Note: the PDK is modified. The flow below ran on IHP SG13G2 with a modified .lib file, in which the cells' delays, pin capacitances and power were randomly rescaled. The results are therefore not those of the original IHP SG13G2. The other PDK files (.lef, .gds, wire RC) are unchanged.

[src/rtl/sha1_padder.sv]
// SHA-1 message front end: packs bytes big-endian into 512-bit blocks and appends
// the 0x80 marker, zero fill and the 64-bit message bit length.
module sha1_padder #(
    parameter int unsigned LEN_WIDTH = 64
) (
    input  logic         clk,
    input  logic         reset,
    input  logic [7:0]   in_data,
    input  logic         in_valid,
    input  logic         in_last,
    output logic         in_ready,
    output logic [511:0] block_out,
    output logic         block_valid,
    input  logic         block_ready,
    output logic         block_first,
    output logic         block_last,
    output logic         busy
);
    localparam int unsigned CntWidth = LEN_WIDTH - 3;

    typedef enum logic [2:0] {StCollect, StPad, StEmit, StPad2, StEmitLast} state_e;

    state_e                state_q, state_d;
    logic [511:0]          blk_q, blk_d;
    logic [5:0]            pos_q, pos_d;
    logic [CntWidth-1:0]   count_q, count_d;
    logic                  first_q, first_d;
    logic                  pad2_q, pad2_d;
    logic                  pend_q, pend_d;
    logic                  busy_q, busy_d;
    logic [8:0]            shamt;
    logic [63:0]           len_field;

    assign shamt     = {pos_q, 3'b000};
    assign len_field = 64'({count_q, 3'b000});

    always_ff @(posedge clk) begin
        if (reset) begin
            state_q <= StCollect;
            blk_q   <= '0;
            pos_q   <= '0;
            count_q <= '0;
            first_q <= 1'b1;
            pad2_q  <= 1'b0;
            pend_q  <= 1'b0;
            busy_q  <= 1'b0;
        end else begin
            state_q <= state_d;
            blk_q   <= blk_d;
            pos_q   <= pos_d;
            count_q <= count_d;
            first_q <= first_d;
            pad2_q  <= pad2_d;
            pend_q  <= pend_d;
            busy_q  <= busy_d;
        end
    end

    // The buffer is cleared after every handshake, so writes only need to OR bytes in.
    always_comb begin
        state_d = state_q;
        blk_d   = blk_q;
        pos_d   = pos_q;
        count_d = count_q;
        first_d = first_q;
        pad2_d  = pad2_q;
        pend_d  = pend_q;
        busy_d  = busy_q;
        unique case (state_q)
            StCollect: begin
                if (in_valid) begin
                    blk_d   = blk_q | ({in_data, 504'b0} >> shamt);
                    pos_d   = pos_q + 6'd1;
                    count_d = count_q + CntWidth'(1);
                    busy_d  = 1'b1;
                    if (in_last) begin
                        state_d = StPad;
                    end else if (pos_q == 6'd63) begin
                        state_d = StEmit;
                    end
                end
            end
            StPad: begin
                // pos has wrapped to 0 only when the last byte filled the block.
                if (pos_q == 6'd0) begin
                    pad2_d  = 1'b1;
                    pend_d  = 1'b1;
                    state_d = StEmit;
                end else begin
                    blk_d = blk_q | ({8'h80, 504'b0} >> shamt);
                    if (pos_q <= 6'd55) begin
                        blk_d[63:0] = len_field;
                        state_d     = StEmitLast;
                    end else begin
                        pad2_d  = 1'b1;
                        pend_d  = 1'b0;
                        state_d = StEmit;
                    end
                end
            end
            StEmit: begin
                if (block_ready) begin
                    blk_d   = '0;
                    pos_d   = '0;
                    first_d = 1'b0;
                    state_d = pad2_q ? StPad2 : StCollect;
                end
            end
            StPad2: begin
                blk_d = '0;
                if (pend_q) begin
                    blk_d[511:504] = 8'h80;
                end
                blk_d[63:0] = len_field;
                pad2_d      = 1'b0;
                pend_d      = 1'b0;
                state_d     = StEmitLast;
            end
            StEmitLast: begin
                if (block_ready) begin
                    blk_d   = '0;
                    pos_d   = '0;
                    count_d = '0;
                    first_d = 1'b1;
                    busy_d  = 1'b0;
                    state_d = StCollect;
                end
            end
            default: state_d = StCollect;
        endcase
    end

    assign in_ready    = (state_q == StCollect) && !reset;
    assign block_valid = (state_q == StEmit) || (state_q == StEmitLast);
    assign block_last  = (state_q == StEmitLast);
    assign block_first = first_q;
    assign block_out   = blk_q;
    assign busy        = busy_q;

endmodule
[config.mk]
export PLATFORM = ihp-sg13g2
export DESIGN_NAME = sha1_padder
export DESIGN_NICKNAME = d
export VERILOG_FILES = /design/src/rtl/sha1_padder.sv
export SDC_FILE = /design/constraint.sdc
export NUM_CORES = 1
export LEC_CHECK = 0
export CAP_MARGIN = 0
export CORE_MARGIN = 20
export CORE_UTILIZATION = 60
export CTS_BUF_LIST = sg13g2_buf_16
export DETAILED_ROUTE_END_ITERATION = 7
export DONT_BUFFER_PORTS = 1
export LIB_FILES = /design/modified/sg13g2_stdcell_typ_1p20V_25C.lib
export PLACE_DENSITY = 0.8
export SYNTH_ARGS = -nofsm -noshare
export SYNTH_HDL_FRONTEND = slang
export SYNTH_SLANG_ARGS = --single-unit
[constraint.sdc]
create_clock -name clk -period 1.92 [get_ports clk]
set_input_delay 0 -clock clk [delete_from_list [all_inputs] [get_ports clk]]
set_output_delay 0 -clock clk [all_outputs]
set_load 0.02 [all_outputs]
[ihp-sg13g2_excerpts/config.mk]
# Excerpt of ihp-sg13g2/config.mk
# A value set with ?= is a default, which the design's own settings replace.
export DONT_USE_CELLS += \
sg13g2_lgcp_1 \
sg13g2_sighold \
sg13g2_slgcp_1 \
sg13g2_dfrbp_2
export CORE_MARGIN ?= 17.5
export PLACE_DENSITY ?= 0.65
export MIN_ROUTING_LAYER    ?= Metal2
export MAX_ROUTING_LAYER    ?= Metal5
[ihp-sg13g2_excerpts/tech.lef]
# Excerpt of ihp-sg13g2/lef/sg13g2_tech.lef
LAYER Metal1
  TYPE ROUTING ;
  DIRECTION HORIZONTAL ;
  PITCH 0.42 ;
  WIDTH 0.16 ;
END Metal1
LAYER Metal2
  TYPE ROUTING ;
  DIRECTION VERTICAL ;
  PITCH 0.48 ;
  WIDTH 0.20 ;
END Metal2
LAYER Metal3
  TYPE ROUTING ;
  DIRECTION HORIZONTAL ;
  PITCH 0.42 ;
  WIDTH 0.20 ;
END Metal3
LAYER Metal4
  TYPE ROUTING ;
  DIRECTION VERTICAL ;
  PITCH 0.48 ;
  WIDTH 0.20 ;
END Metal4
LAYER Metal5
  TYPE ROUTING ;
  DIRECTION HORIZONTAL ;
  PITCH 0.42 ;
  WIDTH 0.20 ;
END Metal5
# Excerpt of ihp-sg13g2/lef/sg13g2_stdcell.lef
SITE CoreSite
  CLASS CORE ;
  SIZE 0.48 BY 3.78 ;
END CoreSite
[ihp-sg13g2_excerpts/setRC.tcl]
# Excerpt of ihp-sg13g2/setRC.tcl
# kohm/um and pF/um, for estimates until the routed wires are extracted.
set_layer_rc -layer Metal2 -resistance 2.53519E-03 -capacitance 1.69121E-04
set_layer_rc -layer Metal3 -resistance 1.54329E-03 -capacitance 1.82832E-04
set_layer_rc -layer Metal4 -resistance 6.31424E-04 -capacitance 1.66454E-04
set_layer_rc -layer Metal5 -resistance 6.84051E-04 -capacitance 8.57431E-05
set_wire_rc -signal -resistance 2.07259E-03 -capacitance 1.73072E-04
set_wire_rc -clock -resistance 2.48603E-03 -capacitance 1.44812E-04
[ihp-sg13g2_excerpts/modified/cells.lib]
/* modified .lib (not the original values) */
/* An excerpt, not the whole library; the values are the modified ones that the flow read. Cells:
   for some kinds of gate, the type with the most instances after synthesis of run 1. Some cells of
   the worst setup path after layout of run 1 are included. Some of that path's arcs have their
   delay table, with only the index points near the path's slews and loads. Of an arc's conditions,
   only those that set its delay on the path are kept. The other tables are samples, cut to their
   first index points. Everything else is left out. */
/* /design/modified/sg13g2_stdcell_typ_1p20V_25C.lib (modified) */
library (sg13g2_stdcell_typ_1p20V_25C) {
  delay_model : table_lookup;
  capacitive_load_unit (1,pf);
  leakage_power_unit : "1pW";
  time_unit : "1ns";
  voltage_unit : "1V";
  nom_voltage : 1.2;
  power_lut_template (POWER_7x7ds1) {
    variable_1 : input_transition_time;
    variable_2 : total_output_net_capacitance;
  }
  lu_table_template (TIMING_DELAY_7x7ds1) {
    variable_1 : input_net_transition;
    variable_2 : total_output_net_capacitance;
  }
  power_lut_template (passive_POWER_7x1ds1) {
    variable_1 : input_transition_time;
  }
  cell (sg13g2_a21oi_1) {
    area : 9.072;
    cell_leakage_power : 162.557;
    pin (Y) {
      direction : "output";
      function : "!((A1*A2)+B1)";
      max_capacitance : 0.3;
      internal_power () {
        related_pin : "B1";
        rise_power (POWER_7x7ds1) {
          index_1 ("0.0186, 0.0966");
          index_2 ("0.001, 0.0234");
          values ( \
            "0.0020284, 0.00243311", \
            "0.00197463, 0.00220801" \
          );
        }
      }
    }
    pin (A1) {
      direction : "input";
      capacitance : 0.00304406;
    }
    pin (A2) {
      direction : "input";
      capacitance : 0.00307998;
    }
    pin (B1) {
      direction : "input";
      capacitance : 0.00290707;
    }
  }
  cell (sg13g2_a22oi_1) {
    area : 10.8486;
    pin (Y) {
      direction : "output";
      function : "!((A1*A2)+(B1*B2))";
      max_capacitance : 0.3;
      timing () {
        related_pin : "B1";
        timing_sense : negative_unate;
        timing_type : combinational;
        when : "(A1 * !A2)";
        cell_fall (TIMING_DELAY_7x7ds1) {
          index_1 ("0.0186, 0.0966");
          index_2 ("0.001, 0.0234, 0.039");
          values ( \
            "0.0514692, 0.173605, 0.257339", \
            "0.0852468, 0.222405, 0.307115" \
          );
        }
      }
    }
    pin (A1) {
      direction : "input";
      capacitance : 0.00313465;
    }
    pin (A2) {
      direction : "input";
      capacitance : 0.00312665;
    }
    pin (B1) {
      direction : "input";
      capacitance : 0.00306825;
    }
    pin (B2) {
      direction : "input";
      capacitance : 0.00304554;
    }
  }
  cell (sg13g2_and2_1) {
    area : 9.072;
    cell_leakage_power : 114.216;
    pin (X) {
      direction : "output";
      function : "(A*B)";
      max_capacitance : 0.3;
      timing () {
        related_pin : "A";
        timing_sense : positive_unate;
        timing_type : combinational;
        cell_rise (TIMING_DELAY_7x7ds1) {
          index_1 ("0.0186, 0.0966, 0.174");
          index_2 ("0.001, 0.0234, 0.039");
          values ( \
            "0.0543639, 0.110767, 0.146604", \
            "0.0807595, 0.137961, 0.173735", \
            "0.098081, 0.15596, 0.191919" \
          );
        }
      }
    }
    pin (A) {
      direction : "input";
      capacitance : 0.00368671;
    }
    pin (B) {
      direction : "input";
      capacitance : 0.00367737;
    }
  }
  cell (sg13g2_buf_2) {
    area : 9.072;
    cell_leakage_power : 236.008;
    pin (X) {
      direction : "output";
      function : "A";
      max_capacitance : 0.6;
    }
    pin (A) {
      direction : "input";
      capacitance : 0.00280261;
    }
  }
  cell (sg13g2_buf_8) {
    area : 23.5872;
    pin (X) {
      direction : "output";
      function : "A";
      max_capacitance : 2.4;
      timing () {
        related_pin : "A";
        timing_sense : positive_unate;
        timing_type : combinational;
        cell_rise (TIMING_DELAY_7x7ds1) {
          index_1 ("0.0966, 0.174");
          index_2 ("0.001, 0.1872, 0.312");
          values ( \
            "0.119908, 0.21465, 0.270609", \
            "0.151393, 0.248648, 0.304486" \
          );
        }
      }
    }
    pin (A) {
      direction : "input";
      capacitance : 0.00916538;
    }
  }
  cell (sg13g2_dfrbpq_1) {
    area : 48.9888;
    cell_leakage_power : 556.462;
    pin (Q) {
      direction : "output";
      function : "IQ";
      max_capacitance : 0.3;
    }
    pin (CLK) {
      direction : "input";
      capacitance : 0.0034621;
      internal_power () {
        rise_power (passive_POWER_7x1ds1) {
          index_1 ("0.0186, 0.0966, 0.174");
          values ( \
            "0.00938978, 0.00906142, 0.00908386" \
          );
        }
      }
    }
    pin (D) {
      direction : "input";
      capacitance : 0.00177452;
    }
    pin (RESET_B) {
      direction : "input";
      capacitance : 0.00635832;
    }
    ff (IQ,IQN) {
      clear : "RESET_B'";
      clocked_on : "CLK";
      next_state : "D";
    }
  }
  cell (sg13g2_dfrbpq_2) {
    area : 50.8032;
    pin (Q) {
      direction : "output";
      function : "IQ";
      max_capacitance : 0.6;
      timing () {
        related_pin : "CLK";
        timing_sense : non_unate;
        timing_type : rising_edge;
        cell_fall (TIMING_DELAY_7x7ds1) {
          index_1 ("0.0186, 0.0966");
          index_2 ("0.001, 0.0468, 0.078");
          values ( \
            "0.188479, 0.258961, 0.298578", \
            "0.230941, 0.301342, 0.341001" \
          );
        }
      }
    }
    pin (CLK) {
      direction : "input";
      capacitance : 0.00347382;
    }
    pin (D) {
      direction : "input";
      capacitance : 0.0017791;
    }
    pin (RESET_B) {
      direction : "input";
      capacitance : 0.0064134;
    }
    ff (IQ,IQN) {
      clear : "RESET_B'";
      clocked_on : "CLK";
      next_state : "D";
    }
  }
  cell (sg13g2_inv_1) {
    area : 5.4432;
    cell_leakage_power : 82.5342;
    pin (Y) {
      direction : "output";
      function : "!(A)";
      max_capacitance : 0.3;
      timing () {
        related_pin : "A";
        timing_sense : negative_unate;
        timing_type : combinational;
        cell_rise (TIMING_DELAY_7x7ds1) {
          index_1 ("0.0186, 0.0966, 0.174");
          index_2 ("0.001, 0.0234");
          values ( \
            "0.0255002, 0.105272", \
            "0.0493934, 0.15795", \
            "0.0613295, 0.199677" \
          );
        }
      }
    }
    pin (A) {
      direction : "input";
      capacitance : 0.00395708;
    }
  }
  cell (sg13g2_mux2_1) {
    area : 18.144;
    cell_leakage_power : 246.339;
    pin (X) {
      direction : "output";
      function : "(!S*A0)+(S*A1)";
      max_capacitance : 0.3;
      timing () {
        related_pin : "A0";
        timing_sense : positive_unate;
        timing_type : combinational;
        cell_rise (TIMING_DELAY_7x7ds1) {
          index_1 ("0.0186, 0.0966");
          index_2 ("0.001, 0.0234, 0.039");
          values ( \
            "0.087094, 0.164946, 0.213881", \
            "0.126244, 0.204463, 0.253504" \
          );
        }
      }
    }
    pin (A0) {
      direction : "input";
      capacitance : 0.00333666;
    }
    pin (A1) {
      direction : "input";
      capacitance : 0.00346153;
    }
    pin (S) {
      direction : "input";
      capacitance : 0.00606037;
    }
  }
  cell (sg13g2_nand2_1) {
    area : 7.2576;
    cell_leakage_power : 56.8719;
    pin (Y) {
      direction : "output";
      function : "!(A*B)";
      max_capacitance : 0.3;
      internal_power () {
        related_pin : "B";
        rise_power (POWER_7x7ds1) {
          index_1 ("0.0186, 0.0966");
          index_2 ("0.001, 0.0234, 0.039");
          values ( \
            "0.00151534, 0.00162995, 0.00161078", \
            "0.00139683, 0.0015242, 0.00152824" \
          );
        }
      }
    }
    pin (A) {
      direction : "input";
      capacitance : 0.00334768;
    }
    pin (B) {
      direction : "input";
      capacitance : 0.00345462;
    }
  }
  cell (sg13g2_nand2_2) {
    area : 10.8864;
    pin (Y) {
      direction : "output";
      function : "!(A*B)";
      max_capacitance : 0.6;
      timing () {
        related_pin : "B";
        timing_sense : negative_unate;
        timing_type : combinational;
        cell_fall (TIMING_DELAY_7x7ds1) {
          index_1 ("0.0186, 0.0966");
          index_2 ("0.001, 0.0468, 0.078");
          values ( \
            "0.0251548, 0.0998887, 0.149758", \
            "0.0430166, 0.127615, 0.178021" \
          );
        }
      }
    }
    pin (A) {
      direction : "input";
      capacitance : 0.00648628;
    }
    pin (B) {
      direction : "input";
      capacitance : 0.00662723;
    }
  }
  cell (sg13g2_nor2_1) {
    area : 7.2576;
    cell_leakage_power : 99.5082;
    pin (Y) {
      direction : "output";
      function : "!(A+B)";
      max_capacitance : 0.3;
    }
    pin (A) {
      direction : "input";
      capacitance : 0.00337515;
    }
    pin (B) {
      direction : "input";
      capacitance : 0.00324016;
    }
  }
  cell (sg13g2_nor3_2) {
    area : 16.3296;
    pin (Y) {
      direction : "output";
      function : "!(A+B+C)";
      max_capacitance : 0.6;
      timing () {
        related_pin : "A";
        timing_sense : negative_unate;
        timing_type : combinational;
        cell_rise (TIMING_DELAY_7x7ds1) {
          index_1 ("0.0186, 0.0966");
          index_2 ("0.001, 0.0468, 0.078");
          values ( \
            "0.0830863, 0.32667, 0.490077", \
            "0.11292, 0.359226, 0.523224" \
          );
        }
      }
    }
    pin (A) {
      direction : "input";
      capacitance : 0.00639326;
    }
    pin (B) {
      direction : "input";
      capacitance : 0.0063845;
    }
    pin (C) {
      direction : "input";
      capacitance : 0.00618475;
    }
  }
  cell (sg13g2_o21ai_1) {
    area : 9.072;
    cell_leakage_power : 155.767;
    pin (Y) {
      direction : "output";
      function : "!((A1+A2)*B1)";
      max_capacitance : 0.3;
      timing () {
        related_pin : "A1";
        timing_sense : negative_unate;
        timing_type : combinational;
        cell_rise (TIMING_DELAY_7x7ds1) {
          index_1 ("0.0186, 0.0966, 0.174");
          index_2 ("0.001, 0.0234");
          values ( \
            "0.0561469, 0.187847", \
            "0.0800926, 0.215067", \
            "0.0956626, 0.238363" \
          );
        }
      }
    }
    pin (A1) {
      direction : "input";
      capacitance : 0.0032704;
    }
    pin (A2) {
      direction : "input";
      capacitance : 0.00324038;
    }
    pin (B1) {
      direction : "input";
      capacitance : 0.00311334;
    }
  }
  cell (sg13g2_or2_1) {
    area : 9.072;
    cell_leakage_power : 89.6181;
    pin (X) {
      direction : "output";
      function : "(A+B)";
      max_capacitance : 0.3;
      timing () {
        related_pin : "A";
        timing_sense : positive_unate;
        timing_type : combinational;
        cell_rise (TIMING_DELAY_7x7ds1) {
          index_1 ("0.0186, 0.0966");
          index_2 ("0.001, 0.0234");
          values ( \
            "0.05073, 0.110107", \
            "0.0841774, 0.144025" \
          );
        }
      }
    }
    pin (A) {
      direction : "input";
      capacitance : 0.00269094;
    }
    pin (B) {
      direction : "input";
      capacitance : 0.00250386;
    }
  }
  cell (sg13g2_tiehi) {
    area : 7.2576;
    cell_leakage_power : 81.2925;
    pin (L_HI) {
      direction : "output";
      function : "1";
    }
  }
  cell (sg13g2_xnor2_1) {
    area : 14.5152;
    cell_leakage_power : 142.18;
    pin (Y) {
      direction : "output";
      function : "!(A^B)";
      max_capacitance : 0.3;
      timing () {
        related_pin : "A";
        timing_sense : non_unate;
        timing_type : combinational;
        cell_rise (TIMING_DELAY_7x7ds1) {
          index_1 ("0.0186, 0.0966, 0.174");
          index_2 ("0.001, 0.0234, 0.039");
          values ( \
            "0.0467806, 0.160317, 0.237658", \
            "0.0704665, 0.187981, 0.265636", \
            "0.0851806, 0.211876, 0.290201" \
          );
        }
      }
    }
    pin (A) {
      direction : "input";
      capacitance : 0.00702724;
    }
    pin (B) {
      direction : "input";
      capacitance : 0.00636039;
    }
  }
}
Results with the modified .lib:
# Yosys cells after proc, flatten, opt, wreduce, memory -nomap -nowiden
# Cells that the tools add are included.
dict set report classes {
  n_addsub 2
  n_mul 0
  n_div 0
  magnitude_cmp 1
  eq_ne 12
  shift 2
  muxes 32
  n_bitwise 2
  reduce_logical 17
}
# operator count
set ops {}
lappend ops {{512-bit one-hot mux with 4 select lines} 1}
lappend ops {{512-bit two-way mux} 3}
lappend ops {{512-bit OR} 2}
lappend ops {{512-bit by 9-bit >> shifter with 512-bit output} 1}
lappend ops {{512-bit by 9-bit >> shifter with 512-bit output, first input constant} 1}
lappend ops {{61-bit two-way mux} 2}
lappend ops {{61-bit one-hot mux with 2 select lines} 1}
lappend ops {{64-bit two-way mux} 1}
lappend ops {{61-bit by 1-bit adder with 61-bit output, second input constant} 1}
lappend ops {{3-bit two-way mux} 7}
lappend ops {{3-bit one-hot mux with 5 select lines} 1}
lappend ops {{6-bit two-way mux} 2}
lappend ops {{6-bit one-hot mux with 2 select lines} 1}
lappend ops {{3-bit AND reduction} 3}
lappend ops {{8-bit two-way mux} 1}
lappend ops {{2-bit != test, second input constant} 4}
lappend ops {{1-bit one-hot mux with 2 select lines} 4}
lappend ops {{4-bit AND reduction} 2}
lappend ops {{2-bit nonzero test} 4}
lappend ops {{1-bit two-way mux} 7}
lappend ops {{6-bit by 1-bit adder with 6-bit output, second input constant} 1}
lappend ops {{3-bit by 2-bit == test with 1-bit output, second input constant} 2}
lappend ops {{6-bit == test, second input constant} 1}
lappend ops {{6-bit <= comparator, second input constant} 1}
lappend ops {{13 further kinds} 14}
dict set report word_totals {
  register_bits 586
  latch_bits 0
  ram_bits 0
  mem_bits_ro 0
  in_bits 13
  output_inout_bits 517
  wordCells 76
  mem_count 0
}

# Depth between registers and ports, before layout
# Gate-level depths: netlist of run 1.
dict set report depth {
  depth_word 5
  depth_mapped 12
  ltp_nobuf 5
}

# Least setup slack after synthesis of run 1
# No wires, ideal clock.
dict set report synth_timing {
  path_type {register to register}
  start {register count_q[16]}
  end {register count_q[49]}
  setup_time_ns 0.140
  t_arrival_ns 1.482
  required_ns 1.780
  slack_ns 0.298
  stages_incl_launch_ff 11
  n_path_buf 5
  synth_period_minus_slack_ns 1.622
  cell_sequence {dfrbpq_1 > buf_8 > nand3_1 > buf_2 > nor4_2 > buf_4 > nand3_1 > buf_4 > buf_8 > nor3_1 > mux2_1}
}
dict set report synth_via {
  elab_chain_len 3
}
# item line
set synth_rtl {}
lappend synth_rtl {{start, declared} 26} ;# logic [CntWidth-1:0] count_q, count_d;
lappend synth_rtl {{start signal, assigned} 51} ;# count_q <= count_d;
lappend synth_rtl {{61-bit by 1-bit adder with 61-bit output} 74} ;# count_d = count_q + CntWidth'(1);
lappend synth_rtl {{61-bit two-way mux} 71} ;# if (in_valid) begin
lappend synth_rtl {{61-bit one-hot mux with 2 select lines} 69} ;# unique case (state_q)
# No other way between the ends. The select of a mux whose other input is x is not followed.
# A chain may end at the register's enable or synchronous reset.

# Final worst setup path of run 1
dict set report layout_timing {
  start {register state_q[1]}
  end {register blk_q[180] (netlist: block_out[180])}
}
dict set report layout_via {
  elab_chain_len 4
  word_cells_on_any_way 12
  classes_between {eq/ne: 7; mux: 1; reduce/logical: 4}
}
# item line
set layout_rtl {}
lappend layout_rtl {{start, declared} 23} ;# state_e state_q, state_d;
lappend layout_rtl {{start signal, assigned} 39} ;# state_q <= StCollect;
lappend layout_rtl {{start signal, assigned} 48} ;# state_q <= state_d;
lappend layout_rtl {{3-bit == test / 3-bit by 2-bit == test with 1-bit output (equally long branches)} 69}
lappend layout_rtl {{2-bit OR reduction (no line)} -}
lappend layout_rtl {{2-bit by 1-bit != test with 1-bit output (no line) / 4-bit nonzero test (equally long branches)} -}
lappend layout_rtl {{4-bit AND reduction (no line)} -}
lappend layout_rtl {{end signal, assigned} 49} ;# blk_q <= blk_d;
lappend layout_rtl {{end, declared} 24} ;# logic [511:0] blk_q, blk_d;
# Parallel ways exist; a longest one is shown, timed or not.

# The excerpt's cells in the synthesized netlist of run 1
# cell count total_area_um2
set synth_cell_usage {}
lappend synth_cell_usage {dfrbpq_1 586 28707.4}
lappend synth_cell_usage {nand2_1 331 2402.3}
lappend synth_cell_usage {a21oi_1 314 2848.6}
lappend synth_cell_usage {a22oi_1 245 2657.9}
lappend synth_cell_usage {nor2_1 239 1734.6}
lappend synth_cell_usage {buf_2 140 1270.1}
lappend synth_cell_usage {o21ai_1 134 1215.6}
lappend synth_cell_usage {and2_1 56 508.0}
lappend synth_cell_usage {inv_1 56 304.8}
lappend synth_cell_usage {buf_8 38 896.3}
lappend synth_cell_usage {mux2_1 35 635.0}
lappend synth_cell_usage {nor3_2 24 391.9}
lappend synth_cell_usage {or2_1 11 99.8}
lappend synth_cell_usage {nand2_2 2 21.8}
lappend synth_cell_usage {xnor2_1 1 14.5}
lappend synth_cell_usage {tiehi 1 7.3}
lappend synth_cell_usage {{other types (20)} 656 6635.3}
lappend synth_cell_usage {{all cells} 2869 50351.2}

# Cell delays on the worst setup path of the routed design of run 1
# Loads are pin plus wire capacitance. Wire resistance can move a delay away from a plain table lookup.
dict set report layout_path_start {
  path_type {register to register}
  launch_clock_arrival_ns 0.4529
}
# cell arc edge_in_out input_wire_delay_ns input_transition_ns load_cap_pF cell_delay_ns out_arrival_ns
set layout_path_arcs {}
lappend layout_path_arcs {dfrbpq_2 CLK->Q rise->fall 0.0000 0.0365 0.0391 0.2566 0.7095}
lappend layout_path_arcs {buf_8 A->X fall->fall 0.0001 0.0818 0.0193 0.1276 0.8372}
lappend layout_path_arcs {nor3_2 A->Y fall->rise 0.0002 0.0316 0.0254 0.2178 1.0552}
lappend layout_path_arcs {buf_2 A->X rise->rise 0.0003 0.2257 0.0131 0.1907 1.2462}
lappend layout_path_arcs {nand2_2 B->Y rise->fall 0.0001 0.0576 0.0576 0.1301 1.3764}
lappend layout_path_arcs {buf_8 A->X fall->fall 0.0010 0.1647 0.0332 0.1712 1.5487}
lappend layout_path_arcs {nor3_2 C->Y fall->rise 0.0004 0.0420 0.0168 0.1489 1.6980}
lappend layout_path_arcs {buf_8 A->X rise->rise 0.0003 0.1731 0.0543 0.1782 1.8764}
lappend layout_path_arcs {buf_1 A->X rise->rise 0.0018 0.0573 0.0109 0.1219 2.0001}
lappend layout_path_arcs {a22oi_1 B1->Y rise->fall 0.0001 0.0683 0.0071 0.1090 2.1091}
lappend layout_path_arcs {nor2_1 B->Y fall->rise 0.0001 0.1257 0.0080 0.1314 2.2406}
dict set report layout_path_end {
  t_arrival_ns 2.2407
  required_ns 2.1668
  slack_ns -0.0739
}

Results with the modified .lib:
==> results.txt, run 1 <==
layout cell share with drive strength beyond 1 -> 10.8%
Total GRT Usage -> 15.9%
clk root buf -> buf_16
Pins Over Slew Limit -> 0
Synth top cells by count -> 586 x dfrbpq_1, 331 x nand2_1, 314 x a21oi_1
Worst Hold Class -> in -> reg
worst skew pair latency -> 0.45 ns
Die Y -> 330 um
CP Data Required Time -> 2.17 ns
drt total wl -> 139 mm
unrepaired setup endpoints after global routing -> yes
Top Layer Used -> Metal5
via count -> 24800
Starting Density -> 61.4%
post-synth top area cell -> dfrbpq_1
Final Hold Viols -> 57
critical path class -> reg -> reg
Well Taps -> 0
sequential element share of the synthesized area -> 57.0%
Synth area leaders -> dfrbpq_1 57%, a21oi_1 5.7%, a22oi_1 5.3%
slew of the pin with the lowest slew margin -> 1.35 ns
Metal3 WL -> 63.2 mm
Clock Skews -> 0.0146 ns
total gr overflow -> 0
FP Rows -> 75
hold_ws -> -0.318 ns
PortBufs -> 0
Pwr Total -> 26.8 mW
Rel. slew slack -> 46.3%
drt wl/cell -> 37.7 um
run status -> finished with violations
pin count of the biggest net entering global routing -> 530
FF-to-FF setup slack -> -0.07 ns
Multi-input gate area -> 0.0173 mm2
number of synthesized register bits -> 586
final setup vio count -> 18
Worst-path clk slew -> 0.04 ns
Die X -> 330 um
Cells after Synth -> 2869
CTS tree -> done
WL Metal4 -> 10.5 mm
Antenna Nets Post-Route -> 0
DR vias/cell -> 6.76
Top FF cell, synth -> dfrbpq_1
final setup TNS -> -0.270 ns
pins over their fanout limit -> 2
Netlist cell types -> 36
Initial DRT Pass Iterations -> 5
top-count cell post-synth -> dfrbpq_1
DRC violations left -> 0
Ys Warns -> 1
Synth Cell Area -> 0.0504 mm2
Max-Cap Viols -> 0
nature of the critical path endpoint -> flop
global placer's final weighted congestion -> 0.588
vias in the first global route -> 23300
violated checks -> hold timing, fanout limit, setup timing
Initial DRC Count -> 2398
CP startpoint kind -> flop
CP Max Fanout -> 8
mean post-synth cell area -> 17.6 um2
worst endpoint data arrival time -> 2.24 ns
Max IR drop VDD -> 8060 uV
sequential standard cell area -> 0.0287 mm2
Sink Count -> 586
top cell type's share of synthesized area -> 57.0%
first-pass GRT wire length -> 196 mm
core footprint -> 0.0821 mm2
Area Growth Syn to Fin -> 20.8%
Peak Freq -> 502 MHz
Leakage -> 2320 nW
Max Buffers Root-to-Sink -> 3
ANT cells -> 0
Power Dens Cells -> 441 mW/mm2
Tcrit/Tclk final -> 104%
initial antenna violation count -> 0
WL Metal2 -> 64.1 mm
Die Area -> 0.109 mm2
final net count -> 3684
Post-DP HPWL -> 105 mm
final setup margin -> -0.0739 ns
fillers -> 3261
Max H-tree Level -> 4
Final min period -> 1.99 ns
cts bufs inserted -> 91
io pins -> 530
[metrics by stage]
stage / area [um2] / instances / util (%) / setup WS (ns)
after floorplan: 54600 / 3454 / - / 0.298
after global placement: 55000 / 3511 / 67.1 / -0.214
after detailed placement: 55100 / 3513 / 67.1 / -0.274
after CTS: 60000 / 3637 / 73.1 / -0.0163
after global routing: 60800 / 3676 / 74.1 / -0.140
final: 60800 / 3676 / 74.1 / -0.0739
[sequential cells by signal (all words and copies together) (netlist names)]
register / count
count_q: 61
busy: 1
pad2_q: 1
pos_q: 6
state_q: 3
block_out: 512
block_first: 1
pend_q: 1
[power by group]
part	internal, mW	total (mW)	switching, mW
Sequential	14.1	14.2	0.0739
Clock	6.59	10.7	4.15
Combinational	0.581	1.91	1.33
[cell families after synthesis]
logic type / after synthesis / synth area share, %
mux: 35 / 1.26
xor+xnor: 1 / 0.0288
compound gates: 700 / 13.5
flops: 586 / 57.0
buf+inv: 435 / 8.84
other cells: 1 / 0.0144
simple gates: 1111 / 19.3
[final timing paths]
check                       from              to  depth (start not counted)
setup / recovery      state_q[1]  block_out[180]                         10
hold / removal             reset   block_out[62]                          1
setup reg to reg      state_q[1]  block_out[180]                         10
hold reg to reg   block_out[319]  block_out[319]                          2
[worst max-delay path: stages (launching register included)]
cell and delay, ns:
dfrbpq_2 0.26, buf_8 0.13, nor3_2 0.22, buf_2 0.19, nand2_2 0.13, buf_8 0.17, nor3_2 0.15, buf_8 0.18
buf_1 0.12, a22oi_1 0.11, nor2_1 0.13
[cell type report]
class | instances | share of cell area, %
clock buffers | 98 | 7.31
inverters | 56 | 0.504
multi-input cells | 1847 | 28.4
flip-flops and latches | 586 | 47.2
tie cells | 586 | 6.99
repair buffers | 503 | 9.58
[what timing repair did]
item | CTS | global route
hold endpoints to repair | 264 | 9
endpoints found under the setup margin | 116 | 455
setup buffers | 3 | 39
pin swaps | 5 | 23
hold buffers | 23 | 1
gates resized for setup | 18 | 80
[layer usage]
layer / vias up / global-route usage, %
Metal5: - / 0.281
Metal4: 51 / 0.980
Metal3: 1520 / 25.9
Metal2: 11800 / 37.7
Metal1: 11500 / -
[cells in the final DEF, fill, tap and decap left out, drive strengths merged, types with 6 or more instances in the layout]
cell and n:
a21oi 316, a22oi 245, and2 56, and3 14, and4 13, buf 577
dfrbpq 586, dlygate4sd3 24, inv 56, mux2 35, nand2 333, nand2b 18
nand3 228, nand3b 6, nand4 73, nor2 261, nor2b 14, nor3 50
nor4 22, o21ai 134, or2 11, or3 9, tiehi 586
Power figures use the tool's default switching activity.
==> run 2: changes to the inputs <==
--- a/config.mk
+++ b/config.mk
@@ -6,6 +6,7 @@
 export NUM_CORES = 1
 export LEC_CHECK = 0
 export CAP_MARGIN = 0
+export CORE_ASPECT_RATIO = 1.25
 export CORE_MARGIN = 20
 export CORE_UTILIZATION = 60
 export CTS_BUF_LIST = sg13g2_buf_16
Results with the modified .lib:
==> results.txt, run 2 (same netlist as run 1, synthesis figures left out) <==
run status -> finished with violations
violated checks -> hold timing, fanout limit
unrepaired setup endpoints after global routing -> yes
Max Buffers Root-to-Sink -> 3 (unchanged)
global placer's final weighted congestion -> 0.619 (+5.1%)
Clock Skews -> 0.0106 ns (-0.00403 ns)
io pins -> 530 (unchanged)
Rel. slew slack -> 46.3% (about the same)
crit-path max cell delay -> 0.26 ns (about the same)
most common cell after layout, fill and taps aside -> tiehi
Total GRT Usage -> 15.8% (-0.10 points)
pin count of the biggest net entering global routing -> 530 (unchanged)
Post-DP HPWL -> 105 mm (+0.47%)
core footprint -> 0.0821 mm2 (+0.11%)
Pins Over Slew Limit -> 0 (unchanged)
via count -> 24800 (-0.10%)
CP Max Fanout -> 8 (unchanged)
Min-Delay Path Depth -> 1 (unchanged)
ANT cells -> 0 (unchanged)
total gr overflow -> 0 (unchanged)
pins over their fanout limit -> 1 (-1)
DR vias/cell -> 6.74 (-0.21%)
sequential standard cell area -> 0.0287 mm2 (about the same)
Post-DP Area -> 0.0546 mm2 (-0.86%)
Leakage -> 2340 nW (+0.88%)
R2R cell count -> 10 (unchanged)
Die X -> 299 um (-9.3%)
Die Y -> 364 um (+10%)
post-layout util -> 73.4% (-0.78 points)
CP delay by family, top -> buffers and inverters
Area Growth Syn to Fin -> 19.7%
most frequent cells in the layout -> 586 x tiehi, 579 x dfrbpq_1, 331 x nand2_1
layout cell share with drive strength beyond 1 -> 10.7% (-0.066 points)
fillers -> 3362 (+3.1%)
slew of the pin with the lowest slew margin -> 1.35 ns (-0.000127 ns)
WP depth -> 10 (unchanged)
Max IR drop VDD -> 15700 uV (+95%)
Tcrit/Tclk final -> 97.6% (-6.3 points)
drt total wl -> 138 mm (-0.86%)
Sink Count -> 586 (unchanged)
Die Area -> 0.109 mm2 (+0.13%)
first-pass GRT wire length -> 195 mm (-0.65%)
crit path cell chain -> buf_2 > nand2b_1 > nor2_2 > a221oi_1 > buf_2 > buf_8 > buf_2 > buf_2 > nand3_1 > a21oi_1
PortBufs -> 0 (unchanged)
worst endpoint data arrival time -> 2.09 ns (-0.15 ns)
critical path class -> reg -> reg
Antenna Nets Post-Route -> 0 (unchanged)
Initial DRC Count -> 2239 (-6.6%)
Worst-path clk slew -> 0.04 ns (about the same)
hold_ws -> -0.310 ns (+0.00857 ns)
most used cell, CP -> buf_2
Starting Density -> 61.3% (-0.069 points)
WL Metal2 -> 64.6 mm (+0.83%)
Final Hold Viols -> 45 (-21%)
final setup TNS -> 0 ns (+0.270 ns)
Slowest cell on crit path -> dfrbpq_2
Max-Cap Viols -> 0 (unchanged)
Worst Hold Class -> in -> reg
cts bufs inserted -> 91 (unchanged)
Power Dens Cells -> 443 mW/mm2 (+0.60%)
FP Rows -> 84 (+12%)
WL Metal4 -> 10.7 mm (+2.0%)
vias in the first global route -> 23100 (-0.67%)
worst skew pair latency -> 0.45 ns (about the same)
Well Taps -> 0 (unchanged)
max FFs per register -> 512 (unchanged)
Metal3 WL -> 61.8 mm (-2.2%)
clk root buf -> buf_16
Peak Freq -> 534 MHz (+6.4%)
nature of the critical path endpoint -> flop
final setup vio count -> 0 (-18)
Multi-input gate area -> 0.0173 mm2 (about the same)
initial antenna violation count -> 0 (unchanged)
final net count -> 3688 (+0.11%)
CP Data Required Time -> 2.14 ns (-0.03 ns)
DRC violations left -> 0 (unchanged)
CTS tree -> done
Initial DRT Pass Iterations -> 5 (unchanged)
CP startpoint kind -> flop
Final min period -> 1.87 ns (-0.121 ns)
Max H-tree Level -> 4 (unchanged)
Worst Path Buf+Inv -> 5 (unchanged)
drt wl/cell -> 37.4 um (-0.97%)
Design Area, Final -> 0.0603 mm2 (-0.94%)
## run 2: worst reg2reg max path, delay by kind of cell (launching register included)
kind                   cells  stage delay (ns)
flip-flops                 1             0.26
buffers and inverters      5             0.84
AO/OA/AOI/OAI              2             0.35
AND/OR/NAND/NOR            3             0.21
## run 2: final timing paths
| check | from | endpoint | slack [ns] |
|---|---|---|---|
| worst max-delay path | state_q[2] | block_out[267] | 0.05 |
| worst min-delay path | reset | block_out[54] | -0.31 |
| worst max register to register | state_q[2] | block_out[267] | 0.05 |
| worst min register to register | pad2_q | pad2_q | 0.36 |
## run 2: area by class of cell
cell class,instances,share of cell area (%)
sequential,586,47.7
multi-input combinational,1847,28.7
timing repair buffer,507,8.73
clock buffer,98,7.38
tie,586,7.06
inverter,56,0.506
## run 2: what timing repair did
action,in CTS,in global routing
pin swaps,6,25
setup buffers,5,47
hold buffers,16,7
gates resized for setup,21,89
endpoints found under the setup margin,155,389
hold endpoints to repair,288,23
## run 2: routing by layer
layer   share of wire, %  track usage, %  up-vias
Metal4               7.8            1.32       30
Metal1                 -               -    11400
Metal2                47            38.5    11900
Metal5              0.32          0.0756        -
Metal3                45            24.9     1438
## run 2: power by group
group	internal [mW]	switching [mW]
Combinational	0.519	1.30
Clock	6.59	4.15
Sequential	14.1	0.0734
## run 2: per-stage QoR
stage / setup WS [ns] / power (mW) / hold slack [ns] / cells
floorplan: 0.298 / 15.5 / 0.122 / 3454
global placement: -0.0439 / 15.9 / 0.148 / 3505
detailed placement: -0.153 / 15.9 / 0.146 / 3508
CTS: -0.00575 / 26.5 / -0.193 / 3627
global route: -0.0454 / 27.2 / -0.230 / 3680
finish: 0.0468 / 26.7 / -0.310 / 3680
==> run 3: changes to the inputs <==
--- a/config.mk
+++ b/config.mk
@@ -5,6 +5,7 @@
 export SDC_FILE = /design/constraint.sdc
 export NUM_CORES = 1
 export LEC_CHECK = 0
+export ABC_AREA = 1
 export CAP_MARGIN = 0
 export CORE_ASPECT_RATIO = 1.25
 export CORE_MARGIN = 20
@@ -12,8 +13,9 @@
 export CTS_BUF_LIST = sg13g2_buf_16
 export DETAILED_ROUTE_END_ITERATION = 7
 export DONT_BUFFER_PORTS = 1
+export GPL_TIMING_DRIVEN = 0
 export LIB_FILES = /design/modified/sg13g2_stdcell_typ_1p20V_25C.lib
-export PLACE_DENSITY = 0.8
+export PLACE_DENSITY = 0.79
 export SYNTH_ARGS = -nofsm -noshare
 export SYNTH_HDL_FRONTEND = slang
 export SYNTH_SLANG_ARGS = --single-unit
Results with the modified .lib:
==> results.txt, run 3 <==
total gr overflow -> 0 (unchanged)
core footprint -> 0.0891 mm2 (+8.5%)
layout cell share with drive strength beyond 1 -> 22.0% (+11 points)
io pins -> 530 (unchanged)
number of synthesized register bits -> 586 (unchanged)
Worst Hold Class -> in -> reg
Max-Cap Viols -> 0 (unchanged)
worst skew pair latency -> 0.47 ns (+0.02 ns)
Die Area -> 0.116 mm2 (+6.3%)
Ys Warns -> 1 (unchanged)
first-pass GRT wire length -> 240 mm (+23%)
Synth Cell Area -> 0.0540 mm2 (+7.2%)
post-layout util -> 84.1% (+11 points)
DP Cell Count -> 4557 (+30%)
Synth top cells by count -> 1213 x nand2_1, 699 x inv_1, 586 x dfrbpq_1
top-count cell post-synth -> nand2_1
Area Growth Syn to Fin -> 38.7%
Synth area leaders -> dfrbpq_1 53%, nand2_1 16%, o21ai_1 9.1%
Die Y -> 375 um (+3.2%)
initial antenna violation count -> 0 (unchanged)
sequential element share of the synthesized area -> 53.2% (-3.9 points)
CTS tree -> done
final setup vio count -> 537 (+537)
pin count of the biggest net entering global routing -> 17 (-97%)
Worst-path clk slew -> 0.04 ns (about the same)
Initial DRT Pass Iterations -> 5 (unchanged)
Well Taps -> 0 (unchanged)
DRC violations left -> 0 (unchanged)
ANT cells -> 0 (unchanged)
Pwr Total -> 32.4 mW (+21%)
final net count -> 4884 (+32%)
drt wl/cell -> 37.8 um (+1.2%)
FP Rows -> 88 (+4.8%)
Final min period -> 2.36 ns (+0.484 ns)
max FFs per register -> 512 (unchanged)
DR vias/cell -> 6.27 (-7.1%)
Post-DP Area -> 0.0599 mm2 (+9.7%)
unrepaired setup endpoints after global routing -> yes
global placer's final weighted congestion -> 0.571 (-7.7%)
post-synthesis xor/xnor area fraction -> 0.0269% (-0.0019 points)
Antenna Nets Post-Route -> 0 (unchanged)
Final Hold Viols -> 0 (-100%)
Max H-tree Level -> 4 (unchanged)
clk root buf -> buf_16
pins over their fanout limit -> 1 (unchanged)
Netlist cell types -> 30 (-17%)
Top FF cell, synth -> dfrbpq_1
slew of the pin with the lowest slew margin -> 0.532 ns (-0.814 ns)
Pins Over Slew Limit -> 0 (unchanged)
post-synthesis simple-gate area fraction -> 21.5% (+2.2 points)
Starting Density -> 60.6% (-0.70 points)
final setup TNS -> -164.30 ns (-164.30 ns)
Peak Freq -> 424 MHz (-21%)
Post-DP HPWL -> 126 mm (+19%)
Leakage -> 2030 nW (-13%)
cts bufs inserted -> 91 (unchanged)
drt total wl -> 184 mm (+34%)
Initial DRC Count -> 3402 (+52%)
CP Data Required Time -> 2.24 ns (+0.10 ns)
nature of the critical path endpoint -> flop
hold_ws -> 0.103 ns (+0.412 ns)
mean post-synth cell area -> 14.4 um2 (-18%)
most common cell after layout, fill and taps aside -> nand2_1
R2R cell count -> 23 (+13)
Sink Count -> 586 (unchanged)
Design Area, Final -> 0.0749 mm2 (+24%)
violated checks -> fanout limit, setup timing
Power Dens Cells -> 432 mW/mm2 (-2.5%)
Max IR drop VDD -> 9930 uV (-37%)
most frequent cells in the layout -> 754 x nand2_1, 600 x inv_1, 586 x tiehi
Cells after Synth -> 3749 (+31%)
CP startpoint kind -> flop
CP Max Fanout -> 8 (unchanged)
Tcrit/Tclk final -> 123% (+25 points)
fillers -> 2807 (-17%)
via count -> 30500 (+23%)
post-synthesis compound-gate area fraction -> 11.9% (-1.6 points)
Clock Skews -> 0.0201 ns (+0.00954 ns)
Total GRT Usage -> 18.9% (+3.0 points)
Die X -> 308 um (+3.1%)
post-synth top area cell -> dfrbpq_1
top cell type's share of synthesized area -> 53.2% (-3.9 points)
Setup WS pre-CTS -> -1.82 ns (-1.67 ns)
vias in the first global route -> 27100 (+17%)
largest family of logic cells by synthesized area -> simple AND/OR/NAND/NOR gates
worst endpoint data arrival time -> 2.68 ns (+0.59 ns)
mux contribution to synthesized area -> 0% (-1.3 points)
Max Buffers Root-to-Sink -> 3 (unchanged)
run status -> finished with violations
final setup margin -> -0.438 ns (-0.484 ns)
critical path class -> reg -> reg
PortBufs -> 0 (unchanged)
non-filler cells, final -> 4876 (+33%)
Min-Delay Path Depth -> 4 (+3)
Rel. slew slack -> 78.8% (+32 points)
==> run 3: logic make-up after synthesis <==
group	after synthesis
AND/OR/NAND/NOR	1522
buffers and inverters	974
AO/OA/AOI/OAI	665
flip-flops	586
XOR/XNOR	1
other	1
==> run 3: report_power, final <==
group / switching (mW) / internal [mW]
sequential: 0.141 / 14.1
clock: 4.37 / 6.59
combinational: 3.52 / 3.60
==> run 3: layout make-up <==
type	count	area [um2]	area share [%]
timing repair buffer	469	8860	11.8
buffer	232	4520	6.03
multi-input combinational	2188	19800	26.5
sequential	586	28700	38.3
clock buffer	98	4450	5.93
tie	586	4250	5.68
inverter	717	4270	5.70
==> run 3: final timing paths <==
kind / from / to / slack, ns
worst max register to register: state_q[1] / block_out[251] / -0.44
worst min-delay path: reset / block_out[209] / 0.10
worst max-delay path: state_q[1] / block_out[251] / -0.44
worst min register to register: count_q[17] / count_q[17] / 0.35
==> run 3: per-layer routing <==
layer	share of wire, %	track usage [%]	routed length (um)
Metal3	43	29.7	78800
Metal2	44	44.4	80800
Metal4	13	2.71	23100
Metal5	0.94	0.241	1730
==> run 3: critical path, cell delays in order (launching register included) <==
cell and delay (ns):
dfrbpq_2 0.24, nor2_2 0.11, inv_2 0.07, nor2_2 0.12
buf_1 0.13, nand2b_1 0.07, nand2_2 0.04, inv_2 0.05
o21ai_1 0.05, inv_1 0.08, nand2_2 0.08, inv_8 0.05
buf_16 0.10, buf_16 0.10, nand2_2 0.04, buf_16 0.11
buf_16 0.11, buf_16 0.14, buf_16 0.13, buf_16 0.10
nand2_2 0.03, o21ai_1 0.07, nand2_1 0.11, inv_2 0.06
==> run 3: repair_timing <==
action,in CTS,in global routing
hold endpoints to repair,49,0
pin swaps,77,28
endpoints found under the setup margin,582,568
hold buffers,12,0
setup buffers,165,80
gates resized for setup,966,332
